$ cat src/rtl/gpio_in_debounce.sv
// Per-channel input conditioning: 2-FF synchronizer, counter-based debouncer
// and registered rise/fall pulses with a combined any_edge flag.
module gpio_in_debounce #(
  parameter int unsigned CH        = 8,
  parameter int unsigned DB_CYCLES = 16,
  parameter int unsigned CNT_W     = 16
) (
  input  logic          clk,
  input  logic          reset,
  input  logic          en,
  input  logic [CH-1:0] pin_in,
  output logic [CH-1:0] gpio_in,
  output logic [CH-1:0] rise,
  output logic [CH-1:0] fall,
  output logic          any_edge
);

  localparam logic [CNT_W-1:0] CNT_MAX = CNT_W'(DB_CYCLES - 1);
  localparam logic [CNT_W-1:0] CNT_ONE = CNT_W'(1);

  logic [CH-1:0]    sync1;
  logic [CH-1:0]    sync2;
  logic [CNT_W-1:0] cnt     [CH];
  logic [CNT_W-1:0] cnt_nxt [CH];
  logic [CH-1:0]    gpio_nxt;
  logic [CH-1:0]    rise_nxt;
  logic [CH-1:0]    fall_nxt;

  // A level is accepted on the cycle the count has already reached its
  // maximum and sync2 still disagrees, so the count never wraps.
  always_comb begin
    gpio_nxt = gpio_in;
    rise_nxt = '0;
    fall_nxt = '0;
    for (int unsigned i = 0; i < CH; i++) begin
      cnt_nxt[i] = '0;
      if (en && (sync2[i] != gpio_in[i])) begin
        if (cnt[i] == CNT_MAX) begin
          gpio_nxt[i] = sync2[i];
          rise_nxt[i] = sync2[i];
          fall_nxt[i] = ~sync2[i];
        end else begin
          cnt_nxt[i] = cnt[i] + CNT_ONE;
        end
      end
    end
  end

  always_ff @(posedge clk) begin
    if (reset) begin
      sync1    <= '0;
      sync2    <= '0;
      gpio_in  <= '0;
      rise     <= '0;
      fall     <= '0;
      any_edge <= 1'b0;
      for (int unsigned i = 0; i < CH; i++) begin
        cnt[i] <= '0;
      end
    end else begin
      sync1    <= pin_in;
      sync2    <= sync1;
      gpio_in  <= gpio_nxt;
      rise     <= rise_nxt;
      fall     <= fall_nxt;
      any_edge <= |(rise_nxt | fall_nxt);
      for (int unsigned i = 0; i < CH; i++) begin
        cnt[i] <= cnt_nxt[i];
      end
    end
  end

endmodule

$ cat config.mk
export PLATFORM = asap7
export DESIGN_NAME = gpio_in_debounce
export DESIGN_NICKNAME = d
export VERILOG_FILES = /design/src/rtl/gpio_in_debounce.sv
export SDC_FILE = /design/constraint.sdc
export NUM_CORES = 1
export LEC_CHECK = 0
export ABC_AREA = 1
export BUFFER_PORTS_ARGS = -buffer_cell BUFx4_ASAP7_75t_R
export CORE_AREA = 1.2 1.2 15.2 15.4
export CORNER = TC
export DETAILED_ROUTE_END_ITERATION = 12
export DIE_AREA = 0 0 16.4 16.6
export GPL_TIMING_DRIVEN = 0
export PLACE_DENSITY = 0.81
export SYNTH_ARGS = -nofsm -noshare
export SYNTH_HDL_FRONTEND = slang
export SYNTH_SLANG_ARGS = --single-unit
$ cat constraint.sdc
# times in ps, capacitances in fF
create_clock -name clk -period 312 [get_ports clk]
set_input_delay 31.2 -clock clk [delete_from_list [all_inputs] [get_ports clk]]
set_output_delay 31.2 -clock clk [all_outputs]
set_load 2 [all_outputs]
==> run_results.csv, run 1 <==
group,metric,value,unit
placed_design,port_buffers,35,
detailed_routing,wl_per_cell,1.46,um
synthesis,ys_seq_area_share,41.6,%
sta,fmax,3.66,GHz
sta,slew_violations,0,
power,p_clk_share,51.3,%
sta,slew_headroom,80.4,%
synthesis,yosys-top-cells-area,"DFFHQNx1 42%, NAND2x1 10%, NOR2x1 7.4%, AND3x1 5.8%, INVx1 4.1%",
power,combPwrFrac,1.9,%
synthesis,netlist_area,118,um^2
layout,num_antenna_cells,0,
hold_path,hold_path_class,"in -> reg",
synthesis,synth_cells,915,
flow_run,drv_cap,0,
sta,worst_pin_slew,62.7,ps
clock_tree,cts_setup_buffers,0,
clock_tree,root_buffer,"BUFx4",
synthesis,syn_nets,926,
detailed_routing,routed_via_density,6.26,
detailed_routing,postRouteAntennaNets,0,
synthesis,netlist_top_cells_count,"169 x DFFHQNx1, 135 x NAND2x1, 112 x INVx1, 100 x NOR2x1, 79 x AND3x1",
detailed_routing,drc,0,
layout,fin_nets,998,
sta,finalCritPeriodShare,87.5,%
power,vdd_drop_max,5720,uV
die,dieWidth,16.4,um
outcome,status,"completed",
power,power_density,10400,nW/um^2
clock_tree,cts.sinks,169,
global_route,grt_pass1_wl,2.82,mm
global_route,grt_use_total,7.63,%
sta,fin_skew,5.51,ps
power,p_sw,260,uW
clock_tree,ctsHoldBuffers,18,
detailed_routing,vias,6914,
detailed_routing,drt-pass1-iter-count,3,
die,num_rows,52,
layout,synthToLayoutAreaGrowth,12.6,%
setup_path,worst-setup-path-type,"reg -> reg",
power,swShare,18.7,%
sta,fin_setup_tns,0,ps
die,die_height,16.6,um
synthesis,synth_flop_cell,"DFFHQNx1",
die,io_pins,36,
sta,min_period,273,ps
synthesis,yosysMostFrequentCell,"DFFHQNx1",
detailed_routing,initialDrtViolationCount,120,
synthesis,avgSynthCellArea,0.129,um^2
layout,fill_cells,964,
die,core,196,um^2
placed_design,routabilityCongestion,0.532,
clock_tree,insertion_delay,85,ps
layout,drive_gt1_share,25.5,%
clock_tree,cts_max_level,4,
power,internal_power,1130,uW
synthesis,async_flop_share,0,%
setup_path,crit_path_max_fanout,7,
synthesis,synth_top_area_cell,"DFFHQNx1",
synthesis,synth_warnings,1,
setup_path,end_kind,"flop",
power,pwr-share-seq,46.8,%
placed_design,dpl.hpwl,1.18,mm
power,finalPower,1390,uW
setup_path,startpoint_type,"flop",
power,power.leakage,0.126,uW
global_route,grt_pass1_vias,6708,
sta,hold_viol,0,
die,initial_core_util,60.5,%
setup_path,cp.arrival,344,ps
synthesis,ys_ff_latch,169,
setup_path,cp.required,383,ps
layout,final_core_utilization,68.2,%
clock_tree,cts-resized-gates,0,
sta,rsz0062_at_grt,"false",
clock_tree,cts_tree,"done",
synthesis,yosysTopAreaCellShare,41.6,%
clock_tree,clkTransAtPathRegs,17,ps
synthesis,ys_types,36,
detailed_routing,routed_wl,1.61,mm
global_route,grt_start_max_net_pins,17,
clock_tree,cts_made_buffers,17,
global_route,grt-ovfl-total,0,
clock_tree,ctsLongestPathBuffers,2,
sta,setup_viol,0,
die,die_area,272,um^2
## final timing paths
path         slack [ps]  cells after the start                  start                     to
max                  39                      9  cnt[1][48]$_SDFF_PP0_  cnt[1][60]$_SDFF_PP0_
min                   7                      4              pin_in[7]    sync1[7]$_SDFF_PP0_
max reg2reg          39                      9  cnt[1][48]$_SDFF_PP0_  cnt[1][60]$_SDFF_PP0_
min reg2reg          45                      1    sync1[3]$_SDFF_PP0_    sync2[3]$_SDFF_PP0_
## cells in the final DEF, fill, tap and decap left out, drive strengths merged, types with 9 or more instances in the layout
cell / instances
NOR3: 9
AND2: 54
NAND3: 21
NAND2: 147
OAI21: 29
DFFHQN: 169
BUF: 99
NOR2: 125
OR4: 10
AOI21: 23
OA21: 13
INV: 132
OR3: 32
AND3: 89
AO21: 22
## cell families (layout without fill, tap and decap cells)
| group | after synthesis | after routing | synth area share (%) |
|---|---|---|---|
| AOI/OAI and AO/OA | 88 | 88 | 7.97 |
| xor gates and xnor gates | 14 | 14 | 1.90 |
| buffers and inverters | 146 | 231 | 6.69 |
| DFF | 169 | 169 | 41.6 |
| and+or+nand+nor | 498 | 498 | 41.8 |
## final cells by class
class | count | area [um^2] | area share, %
sequential | 169 | 49.3 | 36.9
inverter | 130 | 6.09 | 4.57
tap | 104 | 3.03 | 2.27
buffer | 16 | 1.82 | 1.37
clock inverter | 2 | 0.175 | 0.131
multi-input combinational | 600 | 61.2 | 45.9
timing repair buffer | 53 | 4.88 | 3.66
clock buffer | 30 | 6.88 | 5.16
## layer usage
metal  routed length, um  GRT usage, %
M7                     0             0
M4                    88          2.39
M2                   671          17.2
M3                   826          15.6
M6                     0             0
M5                    24          1.80
## flip-flops by register name, summed over array words and instances (netlist names)
register / cells
gpio_in: 8
cnt: 128
rise: 8
any_edge: 1
sync1: 8
fall: 8
sync2: 8
## stage by stage
step	std cells	hold WS [ps]	setup WS (ps)	instance area (um^2)
global route	1104	2.46	27.4	133
CTS	1104	4.76	37.8	133
global placement	1054	49.1	39.8	125
floorplan	915	38.2	52.4	118
finish	1104	6.60	39.1	133
detailed placement	1054	49.2	37.7	125
## power by group through the flow
stage / logic [uW] / clock network (uW) / registers [uW]
6_report: 26.5 / 711 / 649
5_1_grt: 27.7 / 737 / 647
4_1_cts: 26.5 / 717 / 649
3_5_place_dp: 22.8 / 0 / 670
3_3_place_gp: 22.7 / 0 / 670
2_1_floorplan: 16.9 / 0 / 670
## worst max-delay path, cell delays in order, from the launching register on
cell and delay [ps]:
DFFHQNx1 67, NOR2x2 22, NAND2x2 20, NOR2x2 17, NAND2x2 25, NOR2x2 19, NAND2x2 29, NOR2x2 22
AND2x4 25, NOR2x2 9
(Power assumes the default switching activity.)
==> inputs of run 2 (changes only) <==
--- a/config.mk
+++ b/config.mk
@@ -12,7 +12,7 @@
 export DETAILED_ROUTE_END_ITERATION = 12
 export DIE_AREA = 0 0 16.4 16.6
 export GPL_TIMING_DRIVEN = 0
-export PLACE_DENSITY = 0.81
+export PLACE_DENSITY = 0.84
 export SYNTH_ARGS = -nofsm -noshare
 export SYNTH_HDL_FRONTEND = slang
 export SYNTH_SLANG_ARGS = --single-unit
==> run 2 against run 1 <==
  * Non-clock buffer count is the same
  * Hold slack gained 2.2 ps
  * Highest routed layer unchanged
  * First-iteration DRC count is the same
  * Sequential power is essentially flat
  * Worst setup slack lost 0.25 ps
  * Critical path depth is the same
  * Sequential share of layout area grew 0.10 points
  * Die area is the same
  * Critical endpoint unchanged
  * Combinational power is essentially flat
==> run_results.csv, run 2 (synthesis gave the netlist of run 1 again) <==
group,metric,value,unit
layout,final_core_utilization,68.0,%
setup_path,r2r_end,"cnt[1][60]$_SDFF_PP0_",
clock_tree,ctsHoldBuffers,17,
detailed_routing,drt-pass1-iter-count,4,
layout,num_antenna_cells,0,
clock_tree,cts_tree,"done",
die,die_height,16.6,um
setup_path,cp.arrival,343,ps
sta,slew_violations,0,
global_route,grt_use_total,7.53,%
placed_design,placed_cell_area,125,um^2
power,power_density,10200,nW/um^2
hold_path,min_to,"sync1[5]$_SDFF_PP0_",
clock_tree,cts_setup_buffers,0,
setup_path,rrSetupSlack,39,ps
setup_path,rr_worst_depth,9,
clock_tree,root_buffer,"BUFx4",
die,initial_core_util,60.5,%
layout,layout_common_cells,"169 x DFFHQNx1, 135 x NAND2x1, 112 x INVx1",
die,core,196,um^2
global_route,grt_pass1_vias,6750,
hold_path,hold_path_class,"in -> reg",
sta,hold_viol,0,
layout,synthToLayoutAreaGrowth,12.3,%
detailed_routing,routed_wl,1.60,mm
die,die_area,272,um^2
clock_tree,clkTransAtPathRegs,16,ps
layout,fin_nets,998,
clock_tree,ctsLongestPathBuffers,2,
power,power.leakage,0.126,uW
clock_tree,insertion_delay,85,ps
hold_path,hold_depth,4,
sta,slew_headroom,80.6,%
detailed_routing,vias,6876,
detailed_routing,drc,0,
detailed_routing,initialDrtViolationCount,120,
layout,layout_commonest_cell,"DFFHQNx1",
clock_tree,cts_made_buffers,17,
placed_design,port_buffers,35,
global_route,grt_pass1_wl,2.80,mm
clock_tree,cts_max_level,4,
detailed_routing,routed_via_density,6.24,
detailed_routing,postRouteAntennaNets,0,
global_route,grt-ovfl-total,0,
layout,fill_cells,938,
die,num_rows,52,
setup_path,cp.required,382,ps
layout,design_area,133,um^2
layout,regMostFlops,"cnt",
sta,worst_pin_slew,62.0,ps
power,vdd_drop_max,4970,uV
layout,regArea,49.3,um^2
placed_design,routabilityCongestion,0.531,
setup_path,startpoint_type,"flop",
die,dieWidth,16.4,um
flow_run,drv_cap,0,
placed_design,dpl.hpwl,1.20,mm
sta,finalCritPeriodShare,87.5,%
sta,fmax,3.66,GHz
sta,fin_skew,6.30,ps
layout,multi_input_area,61.2,um^2
sta,setup_viol,0,
die,io_pins,36,
layout,largest_reg_flops,128,
outcome,status,"completed",
hold_path,worstHoldStart,"pin_in[5]",
sta,fin_setup_tns,0,ps
clock_tree,cts.sinks,169,
setup_path,end_kind,"flop",
global_route,grt_start_max_net_pins,17,
setup_path,crit_path_max_fanout,7,
setup_path,r2r_start,"cnt[1][48]$_SDFF_PP0_",
clock_tree,cts-resized-gates,0,
setup_path,worst-setup-path-type,"reg -> reg",
sta,min_period,273,ps
sta,rsz0062_at_grt,"false",
detailed_routing,wl_per_cell,1.45,um
layout,drive_gt1_share,25.4,%
-- run 2: cell count changes in the layout (fill, tap and decap cells not counted), sizes merged --
cell	delta
INV	+1
BUF	-3
-- run 2: worst max-delay path by stage --
| stage | start | endpoint | slack, ps | cells past startpoint |
|---|---|---|---|---|
| floorplan | cnt[1][48]$_SDFF_PP0_ | cnt[1][60]$_SDFF_PP0_ | 52 | 9 |
| global placement | cnt[1][48]$_SDFF_PP0_ | cnt[1][60]$_SDFF_PP0_ | 40 | 9 |
| detailed placement | cnt[1][48]$_SDFF_PP0_ | cnt[1][60]$_SDFF_PP0_ | 38 | 9 |
| CTS | cnt[1][48]$_SDFF_PP0_ | cnt[1][60]$_SDFF_PP0_ | 39 | 9 |
| global route | cnt[1][48]$_SDFF_PP0_ | cnt[1][60]$_SDFF_PP0_ | 30 | 9 |
| finish | cnt[1][48]$_SDFF_PP0_ | cnt[1][60]$_SDFF_PP0_ | 39 | 9 |
-- run 2: worst max-delay path: stages, from the launching register on --
cell	delay (ps)
DFFHQNx1	67
NOR2x2	23
NAND2x2	20
NOR2x2	18
NAND2x2	25
NOR2x2	19
NAND2x2	29
NOR2x2	22
AND2x4	25
NOR2x2	9
-- run 2: metrics by stage --
step | hold WS, ps | worst slack (ps) | power (uW) | std cells
floorplan | 38.2 | 52.4 | 687 | 915
global placement | 49.0 | 39.8 | 693 | 1054
detailed placement | 49.2 | 38.3 | 693 | 1054
CTS | 0.308 | 38.9 | 1360 | 1101
global route | 4.08 | 30.3 | 1380 | 1102
finish | 8.79 | 38.9 | 1360 | 1102
-- run 2: metal layers --
layer / track usage (%) / wire length (um) / vias up
M2: 16.6 / 651 / 3659
M3: 15.7 / 823 / 167
M7: 0 / 0 / -
M4: 2.36 / 96 / 27
M6: 0 / 0 / 0
M1: - / - / 3023
M5: 1.83 / 25 / 0
-- run 2: layout make-up --
class,count,share of cell area [%]
multi-input cells,600,46.0
flip-flops and latches,169,37.0
clock buffers,27,4.81
inverters,130,4.58
repair buffers,53,3.67
well taps,104,2.28
plain buffers,16,1.37
clock inverters,3,0.219
-- run 2: where the power goes --
part	leakage [uW]	total, uW	internal (uW)	switching (uW)
sequential	0.0371	648	645	3.26
combinational	0.0785	26.5	13.5	12.9
clock	0.0102	682	440	242
total	0.126	1360	1100	258
==> inputs of run 3 (changes only) <==
--- a/config.mk
+++ b/config.mk
@@ -7,12 +7,14 @@
 export LEC_CHECK = 0
 export ABC_AREA = 1
 export BUFFER_PORTS_ARGS = -buffer_cell BUFx4_ASAP7_75t_R
-export CORE_AREA = 1.2 1.2 15.2 15.4
+export CELL_PAD_IN_SITES_DETAIL_PLACEMENT = 0
+export CELL_PAD_IN_SITES_GLOBAL_PLACEMENT = 1
+export CORE_AREA = 1.2 1.2 16.3 16.5
 export CORNER = TC
 export DETAILED_ROUTE_END_ITERATION = 12
-export DIE_AREA = 0 0 16.4 16.6
+export DIE_AREA = 0 0 17.5 17.7
 export GPL_TIMING_DRIVEN = 0
-export PLACE_DENSITY = 0.84
+export PLACE_DENSITY = 0.88
 export SYNTH_ARGS = -nofsm -noshare
 export SYNTH_HDL_FRONTEND = slang
 export SYNTH_SLANG_ARGS = --single-unit
==> constraint.sdc (replaced) <==
# times in ps, capacitances in fF
create_clock -name clk -period 330 [get_ports clk]
set_input_delay 33 -clock clk [delete_from_list [all_inputs] [get_ports clk]]
set_output_delay 33 -clock clk [all_outputs]
set_load 2 [all_outputs]
==> run 3 against run 2 <==
  * Clock skew fell by 1.0 ps
  * Power fell by 7.9%
  * Global-route usage fell by 1.0 points
  * Non-clock buffer count fell by 1
  * Sequential power fell by 5.2%
  * Via count fell by 2.6%
  * Critical endpoint unchanged
  * Largest cell class unchanged
==> run_results.csv, run 3 (synthesis gave the netlist of run 1 again) <==
group,metric,value,unit
detailed_routing,drt-pass1-iter-count,3,
sta,worst_pin_slew,61.3,ps
die,die_height,17.7,um
clock_tree,cts.sinks,169,
sta,fin_setup_tns,0,ps
clock_tree,root_buffer,"BUFx4",
power,vdd_drop_max,3770,uV
sta,rsz0062_at_grt,"false",
outcome,status,"completed",
power,power_density,9420,nW/um^2
detailed_routing,postRouteAntennaNets,0,
layout,regMostFlops,"cnt",
power,power.leakage,0.125,uW
die,io_pins,36,
setup_path,worst-setup-path-type,"reg -> reg",
sta,fin_skew,5.28,ps
die,initial_core_util,52.2,%
power,internal_power,1020,uW
sta,fmax,3.69,GHz
hold_path,hold_path_class,"in -> reg",
placed_design,placed_cell_area,125,um^2
layout,num_antenna_cells,0,
layout,multi_input_area,61.2,um^2
setup_path,end_kind,"flop",
sta,slew_headroom,80.8,%
layout,layout_common_cells,"169 x DFFHQNx1, 135 x NAND2x1, 112 x INVx1",
clock_tree,insertion_delay,84,ps
global_route,grt-ovfl-total,0,
power,pwr-share-seq,49.1,%
layout,design_area,133,um^2
power,finalPower,1250,uW
clock_tree,cts_tree,"done",
layout,largest_reg_flops,128,
global_route,grt_pass1_wl,2.75,mm
detailed_routing,vias,6700,
setup_path,cp.arrival,340,ps
clock_tree,cts-resized-gates,0,
setup_path,crit_path_max_fanout,7,
placed_design,dpl.hpwl,1.18,mm
clock_tree,ctsLongestPathBuffers,2,
sta,setup_viol,0,
detailed_routing,initialDrtViolationCount,78,
setup_path,startpoint_type,"flop",
detailed_routing,routed_wl,1.56,mm
layout,regArea,49.3,um^2
setup_path,cp.required,399,ps
power,p_sw,234,uW
sta,min_period,271,ps
global_route,grt_pass1_vias,6537,
clock_tree,cts_max_level,4,
die,core,227,um^2
die,dieWidth,17.5,um
die,num_rows,56,
layout,drive_gt1_share,25.1,%
layout,fill_cells,1211,
placed_design,routabilityCongestion,0.521,
power,p_clk_share,48.9,%
global_route,grt_use_total,6.48,%
layout,fin_nets,997,
flow_run,drv_cap,0,
clock_tree,clkTransAtPathRegs,17,ps
global_route,grt_start_max_net_pins,17,
clock_tree,cts_made_buffers,17,
layout,synthToLayoutAreaGrowth,12.1,%
detailed_routing,wl_per_cell,1.40,um
sta,finalCritPeriodShare,82.2,%
power,combPwrFrac,2.0,%
power,swShare,18.7,%
layout,layout_commonest_cell,"DFFHQNx1",
detailed_routing,drc,0,
placed_design,port_buffers,35,
die,die_area,310,um^2
sta,slew_violations,0,
detailed_routing,routed_via_density,6.05,
sta,worst_hold_slack,4.41,ps
sta,hold_viol,0,
[run 3: cell count changes in the layout (fill, tap and decap cells not counted), sizes merged]
cell / before / now
BUF: 96 / 95
INV: 133 / 131
[run 3: path summary, 6_finish.rpt]
kind / startpoint / end / slack, ps / depth (start not counted)
worst max-delay path: cnt[1][48]$_SDFF_PP0_ / cnt[1][60]$_SDFF_PP0_ / 59 / 9
worst min-delay path: reset / gpio_in[7]$_SDFFE_PP0P_ / 4 / 4
worst max register to register: cnt[1][48]$_SDFF_PP0_ / cnt[1][60]$_SDFF_PP0_ / 59 / 9
worst min register to register: sync1[4]$_SDFF_PP0_ / sync2[4]$_SDFF_PP0_ / 45 / 1
[run 3: worst max-delay path, cell delays in order, from the launching register on]
cell      delay, ps
DFFHQNx1         67
NOR2x2           22
NAND2x2          19
NOR2x2           17
NAND2x2          25
NOR2x2           19
NAND2x2          29
NOR2x2           22
AND2x4           25
NOR2x2            9
[run 3: per-layer routing]
layer  vias up  share of wire [%]  GRT usage, %  wire length [um]
M7           -                  0             0                 0
M2        3514                 45          15.3               693
M4          26                4.9          1.87                76
M3         141                 49          12.8               758
M1        3019                  -             -                 -
M5           0                1.7          1.68                26
M6           0                  0             0                 0
[run 3: final cells by class]
cell class | instances | share of cell area (%)
buffer | 16 | 1.37
clock buffer | 27 | 4.62
clock inverter | 1 | 0.0549
inverter | 130 | 4.59
multi-input combinational | 600 | 46.1
sequential | 169 | 37.1
tap | 112 | 2.46
timing repair buffer | 52 | 3.63
[run 3: what timing repair did]
| action | 4_1_cts | 5_1_grt |
|---|---|---|
| hold endpoints to repair | 12 | 0 |
| setup buffers | 0 | 0 |
| hold buffers | 17 | 0 |
[run 3: stage by stage]
step,utilization [%],setup slack (ps),instances
after floorplan,-,70.4,915
after global placement,55.2,57.3,1062
after detailed placement,55.2,56.5,1062
after CTS,58.5,56.7,1107
after global routing,58.5,44.7,1107
final,58.5,58.9,1107
[run 3: power groups by stage]
stage	logic, uW	registers (uW)	clock network, uW
after global routing	26.1	612	635
after CTS	24.9	614	617
after floorplan	15.9	633	0
final	24.8	614	611
after detailed placement	21.6	634	0
after global placement	21.6	634	0
